**src/rtl/muldiv_sequencer_if.sv**
```systemverilog
// Decode-side bundle for the multi-cycle HI/LO unit: operation launch, HI/LO moves,
// MFHI/MFLO stall request and the unit's status/results.
interface muldiv_sequencer_if #(
   parameter int WIDTH = 32
);
   logic             start_i;
   logic [1:0]       op_i;
   logic [WIDTH-1:0] rs_i;
   logic [WIDTH-1:0] rt_i;
   logic             mthi_i;
   logic             mtlo_i;
   logic             mf_req_i;
   logic             busy_o;
   logic             done_o;
   logic             stall_o;
   logic [WIDTH-1:0] hi_o;
   logic [WIDTH-1:0] lo_o;

   modport master (
      output start_i, op_i, rs_i, rt_i, mthi_i, mtlo_i, mf_req_i,
      input  busy_o, done_o, stall_o, hi_o, lo_o
   );

   modport slave (
      input  start_i, op_i, rs_i, rt_i, mthi_i, mtlo_i, mf_req_i,
      output busy_o, done_o, stall_o, hi_o, lo_o
   );
endinterface

```
**src/rtl/muldiv_sequencer.sv**
```systemverilog
// Multi-cycle MULT/MULTU/DIV/DIVU unit owning HI/LO: shift-add multiply and restoring
// divide at one bit per cycle on magnitudes, with sign fix-up in a final cycle.
module muldiv_sequencer #(
   parameter int WIDTH = 32
) (
   input  logic              clk,
   input  logic              reset_ni,
   muldiv_sequencer_if.slave bus
);
   localparam int CW = $clog2(WIDTH + 1);

   localparam logic [1:0] ST_IDLE = 2'd0;
   localparam logic [1:0] ST_RUN  = 2'd1;
   localparam logic [1:0] ST_FIX  = 2'd2;

   logic [1:0]         state_q, state_d;
   logic [1:0]         op_q, op_d;
   logic [2*WIDTH-1:0] acc_q, acc_d;
   logic [WIDTH-1:0]   b_q, b_d;
   logic [WIDTH-1:0]   hi_q, hi_d;
   logic [WIDTH-1:0]   lo_q, lo_d;
   logic [CW-1:0]      cnt_q, cnt_d;
   logic               neg_quot_q, neg_quot_d;
   logic               neg_rem_q, neg_rem_d;
   logic               divzero_q, divzero_d;
   logic               done_q, done_d;

   logic               is_signed, is_div, rs_neg, rt_neg;
   logic [WIDTH-1:0]   rs_abs, rt_abs;
   logic [WIDTH:0]     mul_sum, div_shift, div_sub;
   logic               div_ge;
   logic [2*WIDTH-1:0] prod_fix;
   logic [WIDTH-1:0]   quot_fix, rem_fix;

   assign is_signed = ~bus.op_i[0];
   assign is_div    = bus.op_i[1];
   assign rs_neg    = is_signed & bus.rs_i[WIDTH-1];
   assign rt_neg    = is_signed & bus.rt_i[WIDTH-1];
   assign rs_abs    = rs_neg ? -bus.rs_i : bus.rs_i;
   assign rt_abs    = rt_neg ? -bus.rt_i : bus.rt_i;

   // acc holds {partial product, multiplier} for multiply and {remainder, quotient} for divide
   assign mul_sum   = {1'b0, acc_q[2*WIDTH-1:WIDTH]} + {1'b0, (acc_q[0] ? b_q : '0)};
   assign div_shift = acc_q[2*WIDTH-1:WIDTH-1];
   assign div_ge    = (div_shift >= {1'b0, b_q});
   assign div_sub   = div_shift - {1'b0, b_q};

   assign prod_fix  = (op_q == 2'b00 && neg_quot_q) ? -acc_q : acc_q;
   assign quot_fix  = (op_q == 2'b10 && neg_quot_q) ? -acc_q[WIDTH-1:0] : acc_q[WIDTH-1:0];
   assign rem_fix   = (op_q == 2'b10 && neg_rem_q) ? -acc_q[2*WIDTH-1:WIDTH]
                                                   : acc_q[2*WIDTH-1:WIDTH];

   always_comb begin
      state_d    = state_q;
      op_d       = op_q;
      acc_d      = acc_q;
      b_d        = b_q;
      hi_d       = hi_q;
      lo_d       = lo_q;
      cnt_d      = cnt_q;
      neg_quot_d = neg_quot_q;
      neg_rem_d  = neg_rem_q;
      divzero_d  = divzero_q;
      done_d     = 1'b0;

      // A new start or an HI/LO move always abandons whatever is in flight, FIX included
      if (bus.start_i) begin
         op_d       = bus.op_i;
         acc_d      = {{WIDTH{1'b0}}, rs_abs};
         b_d        = rt_abs;
         neg_quot_d = rs_neg ^ rt_neg;
         neg_rem_d  = rs_neg;
         divzero_d  = is_div && (bus.rt_i == '0);
         cnt_d      = CW'(WIDTH);
         state_d    = ST_RUN;
      end else if (bus.mthi_i || bus.mtlo_i) begin
         if (bus.mthi_i) hi_d = bus.rs_i;
         if (bus.mtlo_i) lo_d = bus.rs_i;
         state_d = ST_IDLE;
      end else begin
         case (state_q)
            ST_RUN: begin
               if (op_q[1]) begin
                  acc_d = div_ge ? {div_sub[WIDTH-1:0], acc_q[WIDTH-2:0], 1'b1}
                                 : {acc_q[2*WIDTH-2:0], 1'b0};
               end else begin
                  acc_d = {mul_sum, acc_q[WIDTH-1:1]};
               end
               cnt_d = cnt_q - CW'(1);
               if (cnt_q == CW'(1)) state_d = ST_FIX;
            end
            ST_FIX: begin
               if (divzero_q) begin
                  hi_d = '0;
                  lo_d = '0;
               end else if (op_q[1]) begin
                  hi_d = rem_fix;
                  lo_d = quot_fix;
               end else begin
                  hi_d = prod_fix[2*WIDTH-1:WIDTH];
                  lo_d = prod_fix[WIDTH-1:0];
               end
               done_d  = 1'b1;
               state_d = ST_IDLE;
            end
            default: state_d = ST_IDLE;
         endcase
      end
   end

   always_ff @(posedge clk or negedge reset_ni) begin
      if (!reset_ni) begin
         state_q    <= ST_IDLE;
         op_q       <= 2'b00;
         acc_q      <= '0;
         b_q        <= '0;
         hi_q       <= '0;
         lo_q       <= '0;
         cnt_q      <= '0;
         neg_quot_q <= 1'b0;
         neg_rem_q  <= 1'b0;
         divzero_q  <= 1'b0;
         done_q     <= 1'b0;
      end else begin
         state_q    <= state_d;
         op_q       <= op_d;
         acc_q      <= acc_d;
         b_q        <= b_d;
         hi_q       <= hi_d;
         lo_q       <= lo_d;
         cnt_q      <= cnt_d;
         neg_quot_q <= neg_quot_d;
         neg_rem_q  <= neg_rem_d;
         divzero_q  <= divzero_d;
         done_q     <= done_d;
      end
   end

   assign bus.busy_o  = (state_q != ST_IDLE);
   assign bus.done_o  = done_q;
   assign bus.stall_o = bus.mf_req_i & bus.busy_o;
   assign bus.hi_o    = hi_q;
   assign bus.lo_o    = lo_q;
endmodule

```
**src/flat_wrapper.sv**
```systemverilog
// flat-port wrapper written by rule: the top's interface ports become plain ports
module muldiv_sequencer_flat 
#(
   parameter int WIDTH = 32
)
  (clk, reset_ni, bus_start_i, bus_op_i, bus_rs_i, bus_rt_i, bus_mthi_i, bus_mtlo_i, bus_mf_req_i, bus_busy_o, bus_done_o, bus_stall_o, bus_hi_o, bus_lo_o);
  muldiv_sequencer_if #(.WIDTH(WIDTH)) bus_i ();
  input  logic clk;
  input  logic reset_ni;
  input wire logic [$bits(bus_i.start_i)-1:0] bus_start_i;
  input wire logic [$bits(bus_i.op_i)-1:0] bus_op_i;
  input wire logic [$bits(bus_i.rs_i)-1:0] bus_rs_i;
  input wire logic [$bits(bus_i.rt_i)-1:0] bus_rt_i;
  input wire logic [$bits(bus_i.mthi_i)-1:0] bus_mthi_i;
  input wire logic [$bits(bus_i.mtlo_i)-1:0] bus_mtlo_i;
  input wire logic [$bits(bus_i.mf_req_i)-1:0] bus_mf_req_i;
  output wire logic [$bits(bus_i.busy_o)-1:0] bus_busy_o;
  output wire logic [$bits(bus_i.done_o)-1:0] bus_done_o;
  output wire logic [$bits(bus_i.stall_o)-1:0] bus_stall_o;
  output wire logic [$bits(bus_i.hi_o)-1:0] bus_hi_o;
  output wire logic [$bits(bus_i.lo_o)-1:0] bus_lo_o;
  assign bus_i.start_i = bus_start_i;
  assign bus_i.op_i = bus_op_i;
  assign bus_i.rs_i = bus_rs_i;
  assign bus_i.rt_i = bus_rt_i;
  assign bus_i.mthi_i = bus_mthi_i;
  assign bus_i.mtlo_i = bus_mtlo_i;
  assign bus_i.mf_req_i = bus_mf_req_i;
  assign bus_busy_o = bus_i.busy_o;
  assign bus_done_o = bus_i.done_o;
  assign bus_stall_o = bus_i.stall_o;
  assign bus_hi_o = bus_i.hi_o;
  assign bus_lo_o = bus_i.lo_o;
  muldiv_sequencer #(.WIDTH(WIDTH)) u_core (.clk(clk), .reset_ni(reset_ni), .bus(bus_i));
endmodule
```
**config.mk**
```make
export PLATFORM = asap7
export DESIGN_NAME = muldiv_sequencer_flat
export DESIGN_NICKNAME = d
export VERILOG_FILES = /design/src/rtl/muldiv_sequencer_if.sv /design/src/rtl/muldiv_sequencer.sv /design/src/flat_wrapper.sv
export SDC_FILE = /design/constraint.sdc
export NUM_CORES = 1
export LEC_CHECK = 0
export BUFFER_PORTS_ARGS = -buffer_cell BUFx2_ASAP7_75t_R
export CAP_MARGIN = 20
export CELL_PAD_IN_SITES_DETAIL_PLACEMENT = 1
export CELL_PAD_IN_SITES_GLOBAL_PLACEMENT = 1
export CORE_ASPECT_RATIO = 0.7
export CORE_MARGIN = 1
export CORE_UTILIZATION = 35
export CORNER = BC
export DETAILED_ROUTE_END_ITERATION = 16
export GPL_ROUTABILITY_DRIVEN = 0
export GPL_TIMING_DRIVEN = 0
export PLACE_DENSITY_LB_ADDON = 0.2
export RECOVER_POWER = 25
export SYNTH_ARGS = -nofsm -noshare
export SYNTH_HDL_FRONTEND = slang
export SYNTH_SLANG_ARGS = --single-unit
```
**constraint.sdc**
```tcl
# times in ps, capacitances in fF
create_clock -name clk -period 530 [get_ports clk]
set_input_delay 106 -clock clk [delete_from_list [all_inputs] [get_ports clk]]
set_output_delay 106 -clock clk [all_outputs]
set_load 3 [all_outputs]
```
=== Word-level counts from Yosys, hierarchy flattened ===
Cells that the tools add are included.
W data, S select, Z words.

* Register bits after elaboration: 174
* Input port bits: 72
* Output and inout port bits: 67
* Logic and storage cells: 78

* $add $sub $neg: 8
* $lt $le $gt $ge: 1
* Equal/unequal tests: 8
* Muxes and demuxes: 31
* Bitwise gates (word level): 6
* Reductions and logical operators: 13

{| class="wikitable"
|+ Operators with widths
! operator !! count
|-
| $mux W32 || 15
|-
| $mux W64 || 6
|-
| $neg A32 Y32 || 4
|-
| $neg A64 Y64 || 1
|-
| $add A32 B32 Y33 || 1
|-
| $ge A33 B32 Y1 || 1
|-
| $logic_not A32 Y1 || 1
|-
| $sub A32 B32 Y32 || 1
|-
| $mux W6 || 3
|-
| $mux W2 || 4
|-
| $eq A6 B1 Y1 const B || 1
|-
| $ne A2 B2 Y1 const B || 3
|-
| $reduce_and A3 Y1 || 2
|-
| $reduce_bool A2 Y1 || 3
|-
| $sub A6 B1 Y6 const B || 1
|-
| $eq A2 B2 Y1 const B || 2
|-
| $logic_and A1 B1 Y1 || 4
|-
| $ne A4 B2 Y1 const B || 1
|-
| $and A1 B1 Y1 || 3
|-
| $mux W1 || 3
|-
| $eq A2 B1 Y1 const B || 1
|-
| $logic_not A2 Y1 || 1
|-
| $not A1 Y1 || 2
|-
| $reduce_and A2 Y1 || 1
|-
| 2 further kinds || 2
|}

=== Depth between registers and ports, before layout ===
Gate-level depths: netlist of the first run.

* Depth after elaboration: 7
* Depth in mapped cells: 18
* Gate-level depth less buffers: 12

=== Worst setup path before layout of the first run ===
No wires, ideal clock.

* Path type: reg-to-reg
* From: register u_core.acc_q[0]
* To: register u_core.acc_q[61]
* Setup time: 14.9 ps
* Data arrival time: 447.4 ps
* Data required time: 515.1 ps
* Path slack: 67.7 ps
* Cell stages (with the launch flop): 19
* Path buffers: 6
* Clock period less this slack: 462.3 ps
* Path through: DFFASRHQNx1 > BUFx2 > BUFx2 > BUFx2 > BUFx2 > BUFx2 > BUFx2 > OR2x2 > FAx1 > INVx1 > AO21x1 > AO221x1 > AOI21x1 > OA211x2 > OR5x1 > AND3x1 > AO32x1 > XOR2x2 > AO221x1

* Longest elaborated chain between the ends: 6

{| class="wikitable"
|+ Ends and longest elaborated chain
! element !! line !! text
|-
| start, declared || muldiv_sequencer.sv:18 || <nowiki>logic [2*WIDTH-1:0] acc_q, acc_d;</nowiki>
|-
| start signal, assigned || muldiv_sequencer.sv:115 || <nowiki>acc_q <= '0;</nowiki>
|-
| start signal, assigned || muldiv_sequencer.sv:127 || <nowiki>acc_q <= acc_d;</nowiki>
|-
| $mux W32 || muldiv_sequencer.sv:43 || <nowiki>assign mul_sum = {1'b0, acc_q[2*WIDTH-1:WIDTH]} + {1'b0, (acc_q[0] ? b_q : '0)};</nowiki>
|-
| $add A32 B32 Y33 || muldiv_sequencer.sv:43 ||
|-
| $mux W64 || muldiv_sequencer.sv:83 || <nowiki>if (op_q[1]) begin</nowiki>
|-
| $mux W64 || muldiv_sequencer.sv:81 || <nowiki>case (state_q)</nowiki>
|-
| $mux W64 || muldiv_sequencer.sv:76 || <nowiki>end else if (bus.mthi_i || bus.mtlo_i) begin</nowiki>
|-
| $mux W64 || muldiv_sequencer.sv:67 || <nowiki>if (bus.start_i) begin</nowiki>
|}

Every way passes these cells. The select of a mux whose other input is x is not followed.
A chain may end at the register's enable or synchronous reset.

=== Worst setup path after layout of the first run ===
Same ends and word-level chain as after synthesis.

==> results of run 1 <==
[worst min path at each step]
stage	endpoint	slack, ps	depth (start not counted)
after floorplan	u_core.bus.hi_o[0]$_DFFE_PN0P_	38	1
after global placement	u_core.bus.lo_o[11]$_DFFE_PN0P_	39	1
after detailed placement	u_core.bus.lo_o[7]$_DFFE_PN0P_	40	1
after CTS	u_core.bus.lo_o[7]$_DFFE_PN0P_	40	1
after global routing	u_core.bus.lo_o[11]$_DFFE_PN0P_	41	1
final	u_core.bus.lo_o[11]$_DFFE_PN0P_	40	1
[state kept, by name, summed over array words and instances, names as in the netlist]
name / flops
u_core.bus.lo_o: 32
u_core.bus.hi_o: 32
u_core.bus.done_o: 1
u_core.op_q: 2
u_core.acc_q: 64
u_core.b_q: 32
u_core.neg_rem_q: 1
u_core.neg_quot_q: 1
u_core.state_q: 2
u_core.cnt_q: 6
u_core.divzero_q: 1
[critical path, stage by stage (launching register included)]
cell,delay [ps]
DFFASRHQNx1,39
BUFx2,24
BUFx2,35
BUFx2,39
BUFx3,47
OR2x2,28
FAx1,18
INVx1,19
AO21x1,16
AO221x1,22
AOI21x1,16
OA211x2,29
OR5x1,33
AND3x1,18
AO32x1,30
XOR2x2,26
AO221x1,21
[power by group through the flow]
stage | Combinational (mW) | Sequential, mW | Clock [mW]
after global placement | 0.923 | 0.530 | 0
after detailed placement | 0.932 | 0.527 | 0
final | 0.942 | 0.520 | 0.588
after floorplan | 0.744 | 0.519 | 0
after global routing | 0.969 | 0.523 | 0.610
after CTS | 0.934 | 0.519 | 0.591
[synth_stat cells, types with 47 or more instances]
library cell,instances
AND2x2,144
AND3x1,91
AO21x1,161
AO221x1,66
AOI21x1,70
BUFx2,175
DFFASRHQNx1,174
INVx1,184
NAND2x1,110
NOR2x1,62
OA211x2,79
OA21x2,186
OR3x1,96
XNOR2x2,195
XOR2x2,47
[final cells by class]
cell class / count / share of cell area (%)
tie cells: 174 / 2.51
plain buffers: 175 / 4.24
clock inverters: 11 / 0.795
flip-flops and latches: 174 / 21.8
clock buffers: 20 / 1.93
inverters: 184 / 2.66
well taps: 213 / 2.05
repair buffers: 138 / 3.32
multi-input cells: 1633 / 60.7
[metal layers]
| metal | share of wire (%) | up-vias | track usage (%) |
|---|---|---|---|
| M1 | - | 8138 | - |
| M2 | 43 | 13900 | 35.7 |
| M3 | 41 | 2086 | 22.3 |
| M4 | 14 | 225 | 6.15 |
| M5 | 2.2 | 6 | 2.29 |
| M6 | 0.029 | 0 | 0 |
| M7 | 0 | - | 0 |
[cells by family (layout without fill, tap and decap cells)]
kind of cell / count (synthesis) / after routing / synth area share (%)
DFF: 174 / 174 / 24.4
other: 1 / 174 / 0.0162
xor gates and xnor gates: 242 / 242 / 14.3
AOI/OAI and AO/OA: 681 / 681 / 28.7
buffers and inverters: 361 / 528 / 7.76
and+or+nand+nor: 670 / 670 / 22.8
adders and majority gates: 40 / 40 / 1.99
[what timing repair did]
item,4_1_cts,5_1_grt
setup endpoints to repair,3,3
gates resized for setup,0,1
setup buffers,0,0
==> run summary, run 1 <==
CP max FO = 28
CTS tree = built
synthesized cell area = 271 um^2
Post-Route Setup TNS = 0 ps
Top FF cell, synth = DFFASRHQNx1
Reg area = 66.0 um^2
most frequent cells in the layout = 310 x BUFx2, 195 x XNOR2x2, 186 x OA21x2
worst vdd ir = 3040 uV
share of power burned in registers = 25.4%
largest net degree at the start of global routing = 68
leading area contributor after synthesis = DFFASRHQNx1
# diodes = 0
Placed Cells = 2,693
H-tree levels = 4
Final period util = 94.6%
Clock Sinks = 174
CTS root buffer = BUFx8
clock share of power = 28.7%
GRT Util Overall = 13.4%
total CTS buffers = 17
first-pass GRT wire length = 14,100 um
Iter 0 DRT Violations = 662
Final Hold Violating Endpoints = 0
Clk Latency, worst-skew pair = 77 ps
Mapped Cells = 2,169
# setup viols final = 0
dpl ws = -10.3 ps
Slew @ Worst Pin = 279 ps
die height = 25.3 um
Logic pwr share = 45.9%
row cnt = 85
Pwr Total = 2.05 mW
Area contributors post-synth = DFFASRHQNx1 24%, XNOR2x2 12%, OA21x2 7.0%, AO21x1 5.2%, BUFx2 4.7%
number of antenna-violating nets in the routed design = 0
hold path startpoint = u_core.bus.lo_o[11]$_DFFE_PN0P_
CP startpoint = u_core.acc_q[0]$_DFFE_PN0P_
area of the core = 762 um^2
Finished Layout Cells = 2,722
routed wl M3 = 4150 um
flop2flop setup slack = 29 ps
crit path time final = 501 ps
most common cell after layout, fill and taps aside = BUFx2
nets@finish = 2,571
Synth Warn # = 1
flops & latches, synth = 174
Die Width = 35.2 um
post-placement cell area = 295 um^2
Final HPWL DP = 8100 um
vias in the first global route = 20,700
Sw Pwr = 0.796 mW
Worst Hold Slack = 39.7 ps
DIE AREA = 891 um^2
FF-to-FF End = u_core.acc_q[61]$_DFFE_PN0P_
status = finished clean
Power Dens Cells = 6770 nW/um^2
starting density of the core = 35.5%
final setup margin = 28.8 ps
fin. max-slew vios = 0
critical setup path kind = register to register
net switching share of the total power = 38.9%
fmax = 2.00 GHz
clock buffer depth = 2
relative slew slack = 12.8%
arrival time at the worst endpoint = 547 ps
sequential share of the synthesized area = 24.4%
CP endpoint kind = register
top cell type's share of synthesized area = 24.4%
clock slew at reported path FFs = 13 ps
FF-to-FF path depth = 16
Worst R2R Start = u_core.acc_q[0]$_DFFE_PN0P_
Via density = 8.97
M2 WL = 4360 um
syn_area_per_cell = 0.125 um^2
Pint = 1.25 mW
CP endpoint = u_core.acc_q[61]$_DFFE_PN0P_
Final Core Density = 39.7%
MaxCap Viol Count = 0
DR WL/cell = 3.75 um
FFs w/ async S/R, synth = 100%
RSZ-0062 raised after global routing = no
Cell variety after synth = 42
port bufs = 136
leakage = 189 nW
Total Wirelength = 10,200 um
worst clock skew = 20.1 ps
DR DRC count = 0
layout cell share with drive strength beyond 1 = 44.3%
Filler cells = 4,793
First-pass DRT Iterations = 4
# IOs = 139
HP Class = register to register
hold_buf cts = 0
multi-input logic area = 184 um^2
total grt overflow = 0
Finished Cell Area = 303 um^2
Worst setup SP type = register
Area Growth Syn to Fin = 11.8%
Critical Path RT = 575 ps
M4 Routed Length = 1480 um
routed via count = 24,400
No activity file was read; power rests on OpenSTA's default activity.
==> run 2: changes to the inputs <==
ABC_AREA = 1   (was not set)
CORE_UTILIZATION = 49   (was 35)
SKIP_LAST_GASP = 1   (was not set)
==> run summary, run 2 <==
fin. max-slew vios = 0
H-tree levels = 4
Iter 0 DRT Violations = 399
GRT Util Overall = 17.1%
XOR/XNOR Fraction of Synth Area = 5.79%
most used cell, CP = OAI21x1
slowest CP cell = DFFASRHQNx1
Clk Latency, worst-skew pair = 69 ps
Critical Path Stages = 16
vias in the first global route = 25,000
nets@finish = 3,312
Placed Cells = 3,417
CP endpoint = u_core.acc_q[61]$_DFFE_PN0P_
Crit path buffers/inverters = 5
CP top delay family = buffers and inverters
Cell variety after synth = 48
clock slew at reported path FFs = 14 ps
HP Class = register to register
CP max FO = 10
routed via count = 28,500
most common cell after layout, fill and taps aside = INVx1
MaxCap Viol Count = 0
most frequent cells in the layout = 440 x INVx1, 414 x NOR2x1, 369 x NAND2x1
Sw Pwr = 0.936 mW
First-pass DRT Iterations = 4
Area contributors post-synth = DFFASRHQNx1 20%, NOR2x1 11%, NAND2x1 10%, AOI21x1 9.7%, OAI21x1 9.3%
CTS resizes = 0
Worst setup SP type = register
starting density of the core = 49.6%
sequential share of the synthesized area = 20.3%
Die Width = 32.7 um
# IOs = 139
simple-gate area share of the yosys netlist = 31.6%
top cell type's share of synthesized area = 20.3%
Post-Route Setup TNS = 0 ps
Via density = 8.27
Slowest Stage Delay on Critical Path = 42 ps
clock buffer depth = 2
status = finished clean
Clock Sinks = 174
layout cell share with drive strength beyond 1 = 20.8%
Worst R2R Start = u_core.acc_q[0]$_DFFE_PN0P_
arrival time at the worst endpoint = 423 ps
Total Wirelength = 11,100 um
Pint = 1.16 mW
worst path cell trace = BUFx4f -> BUFx6f -> BUFx4f -> NOR3x1 -> INVx1 -> FAx1 -> INVx1 -> NOR3x1 -> OAI21x1 -> NOR2x1 -> OAI21x1 -> AOI21x1 -> AND2x2 -> NOR2x1 -> OAI21x1 -> NAND2x1
clock share of power = 27.7%
FF-to-FF path depth = 16
# diodes = 0
post-synthesis adder-cell area fraction = 0.247%
flop2flop setup slack = 154 ps
total CTS buffers = 17
first-pass GRT wire length = 15,900 um
combinational family with the most area after synthesis = compound AO/OA/AOI/OAI gates
top-count cell post-synth = INVx1
leakage = 207 nW
# setup viols final = 0
share of power burned in registers = 25.2%
Slew @ Worst Pin = 245 ps
compound-cell area share of the yosys netlist = 31.8%
synth cell count leaders = 440 x INVx1, 414 x NOR2x1, 369 x NAND2x1
synthesized cell area = 324 um^2
die height = 23.5 um
critical setup path kind = register to register
Final HPWL DP = 9420 um
hold_buf cts = 0
net switching share of the total power = 44.6%
FF-to-FF End = u_core.acc_q[61]$_DFFE_PN0P_
relative slew slack = 23.5%
syn_area_per_cell = 0.111 um^2
Final period util = 71.0%
max FFs per register = 64
Reg area = 66.0 um^2
RSZ-0062 raised after global routing = no
Power Dens Cells = 5910 nW/um^2
area of the core = 654 um^2
DR DRC count = 0
Area Growth Syn to Fin = 9.71%
crit path time final = 376 ps
CP endpoint kind = register
Synth Warn # = 1
number of antenna-violating nets in the routed design = 0
multi-input logic area = 225 um^2
worst vdd ir = 3430 uV
Filler cells = 5,098
DR WL/cell = 3.23 um
Logic pwr share = 47.2%
Top reg by flops = u_core.acc_q
FFs w/ async S/R, synth = 100%
CTS root buffer = BUFx8
CTS tree = built
Finished Layout Cells = 3,449
Post-CTS Setup Bufs = 0
Top FF cell, synth = DFFASRHQNx1
DIE AREA = 770 um^2
fmax = 2.66 GHz
total grt overflow = 0
Critical Path RT = 577 ps
worst clock skew = 10.8 ps
Mapped Cells = 2,908
Final Hold Violating Endpoints = 0
leading area contributor after synthesis = DFFASRHQNx1
row cnt = 79
CP startpoint = u_core.acc_q[0]$_DFFE_PN0P_
largest net degree at the start of global routing = 60
flops & latches, synth = 174
port bufs = 135
## run 2: worst min-delay path by stage
| stage | start | end | slack (ps) | cells past startpoint |
|---|---|---|---|---|
| after floorplan | u_core.bus.lo_o[26]$_DFFE_PN0P_ | u_core.bus.lo_o[26]$_DFFE_PN0P_ | 38 | 1 |
| after detailed placement | u_core.bus.lo_o[10]$_DFFE_PN0P_ | u_core.bus.lo_o[10]$_DFFE_PN0P_ | 39 | 1 |
| after global placement | u_core.bus.lo_o[5]$_DFFE_PN0P_ | u_core.bus.lo_o[5]$_DFFE_PN0P_ | 40 | 1 |
| after global routing | u_core.bus.lo_o[5]$_DFFE_PN0P_ | u_core.bus.lo_o[5]$_DFFE_PN0P_ | 41 | 1 |
| after CTS | u_core.bus.lo_o[5]$_DFFE_PN0P_ | u_core.bus.lo_o[5]$_DFFE_PN0P_ | 40 | 1 |
| final | u_core.bus.lo_o[5]$_DFFE_PN0P_ | u_core.bus.lo_o[5]$_DFFE_PN0P_ | 40 | 1 |
## run 2: power groups by stage
| stage | Combinational, mW | Clock [mW] | Sequential [mW] |
|---|---|---|---|
| 2_1_floorplan | 0.790 | 0 | 0.524 |
| 3_3_place_gp | 0.963 | 0 | 0.538 |
| 3_5_place_dp | 0.978 | 0 | 0.536 |
| 4_1_cts | 0.981 | 0.586 | 0.527 |
| 5_1_grt | 1.02 | 0.600 | 0.532 |
| 6_report | 0.991 | 0.581 | 0.529 |
## run 2: cells by family after synthesis
kind of cell	Yosys count
DFF	174
adders and majority gates	5
and+or+nand+nor	1097
other	1
AOI/OAI and AO/OA	914
xor gates and xnor gates	116
buffers and inverters	601
## run 2: final cells by class
| cell class | count | area share [%] |
|---|---|---|
| Buffer | 151 | 3.72 |
| Clock buffer | 20 | 1.63 |
| Clock inverter | 12 | 0.574 |
| Inverter | 450 | 5.59 |
| Multi-Input combinational cell | 2132 | 63.3 |
| Sequential cell | 174 | 18.5 |
| Tap cell | 198 | 1.62 |
| Tie cell | 174 | 2.14 |
| Timing Repair Buffer | 138 | 2.90 |
## run 2: layer usage
metal | GRT usage, % | wire length (um) | vias to the layer above
M3 | 29.2 | 4570 | 2419
M1 | - | - | 9887
M2 | 44.0 | 4260 | 16000
M4 | 9.66 | 2150 | 176
M5 | 1.95 | 146 | 26
M7 | 0 | 0 | -
M6 | 0 | 19 | 0
## run 2: stage by stage
step | total power, mW | util [%] | instance area [um^2] | setup slack, ps | hold WS (ps)
floorplan | 1.31 | - | 332 | 223 | 38.2
global placement | 1.50 | 53.1 | 347 | 166 | 39.5
detailed placement | 1.51 | 53.3 | 348 | 172 | 39.4
CTS | 2.09 | 54.4 | 356 | 162 | 39.8
global route | 2.15 | 54.4 | 356 | 147 | 40.6
finish | 2.10 | 54.4 | 356 | 154 | 39.7
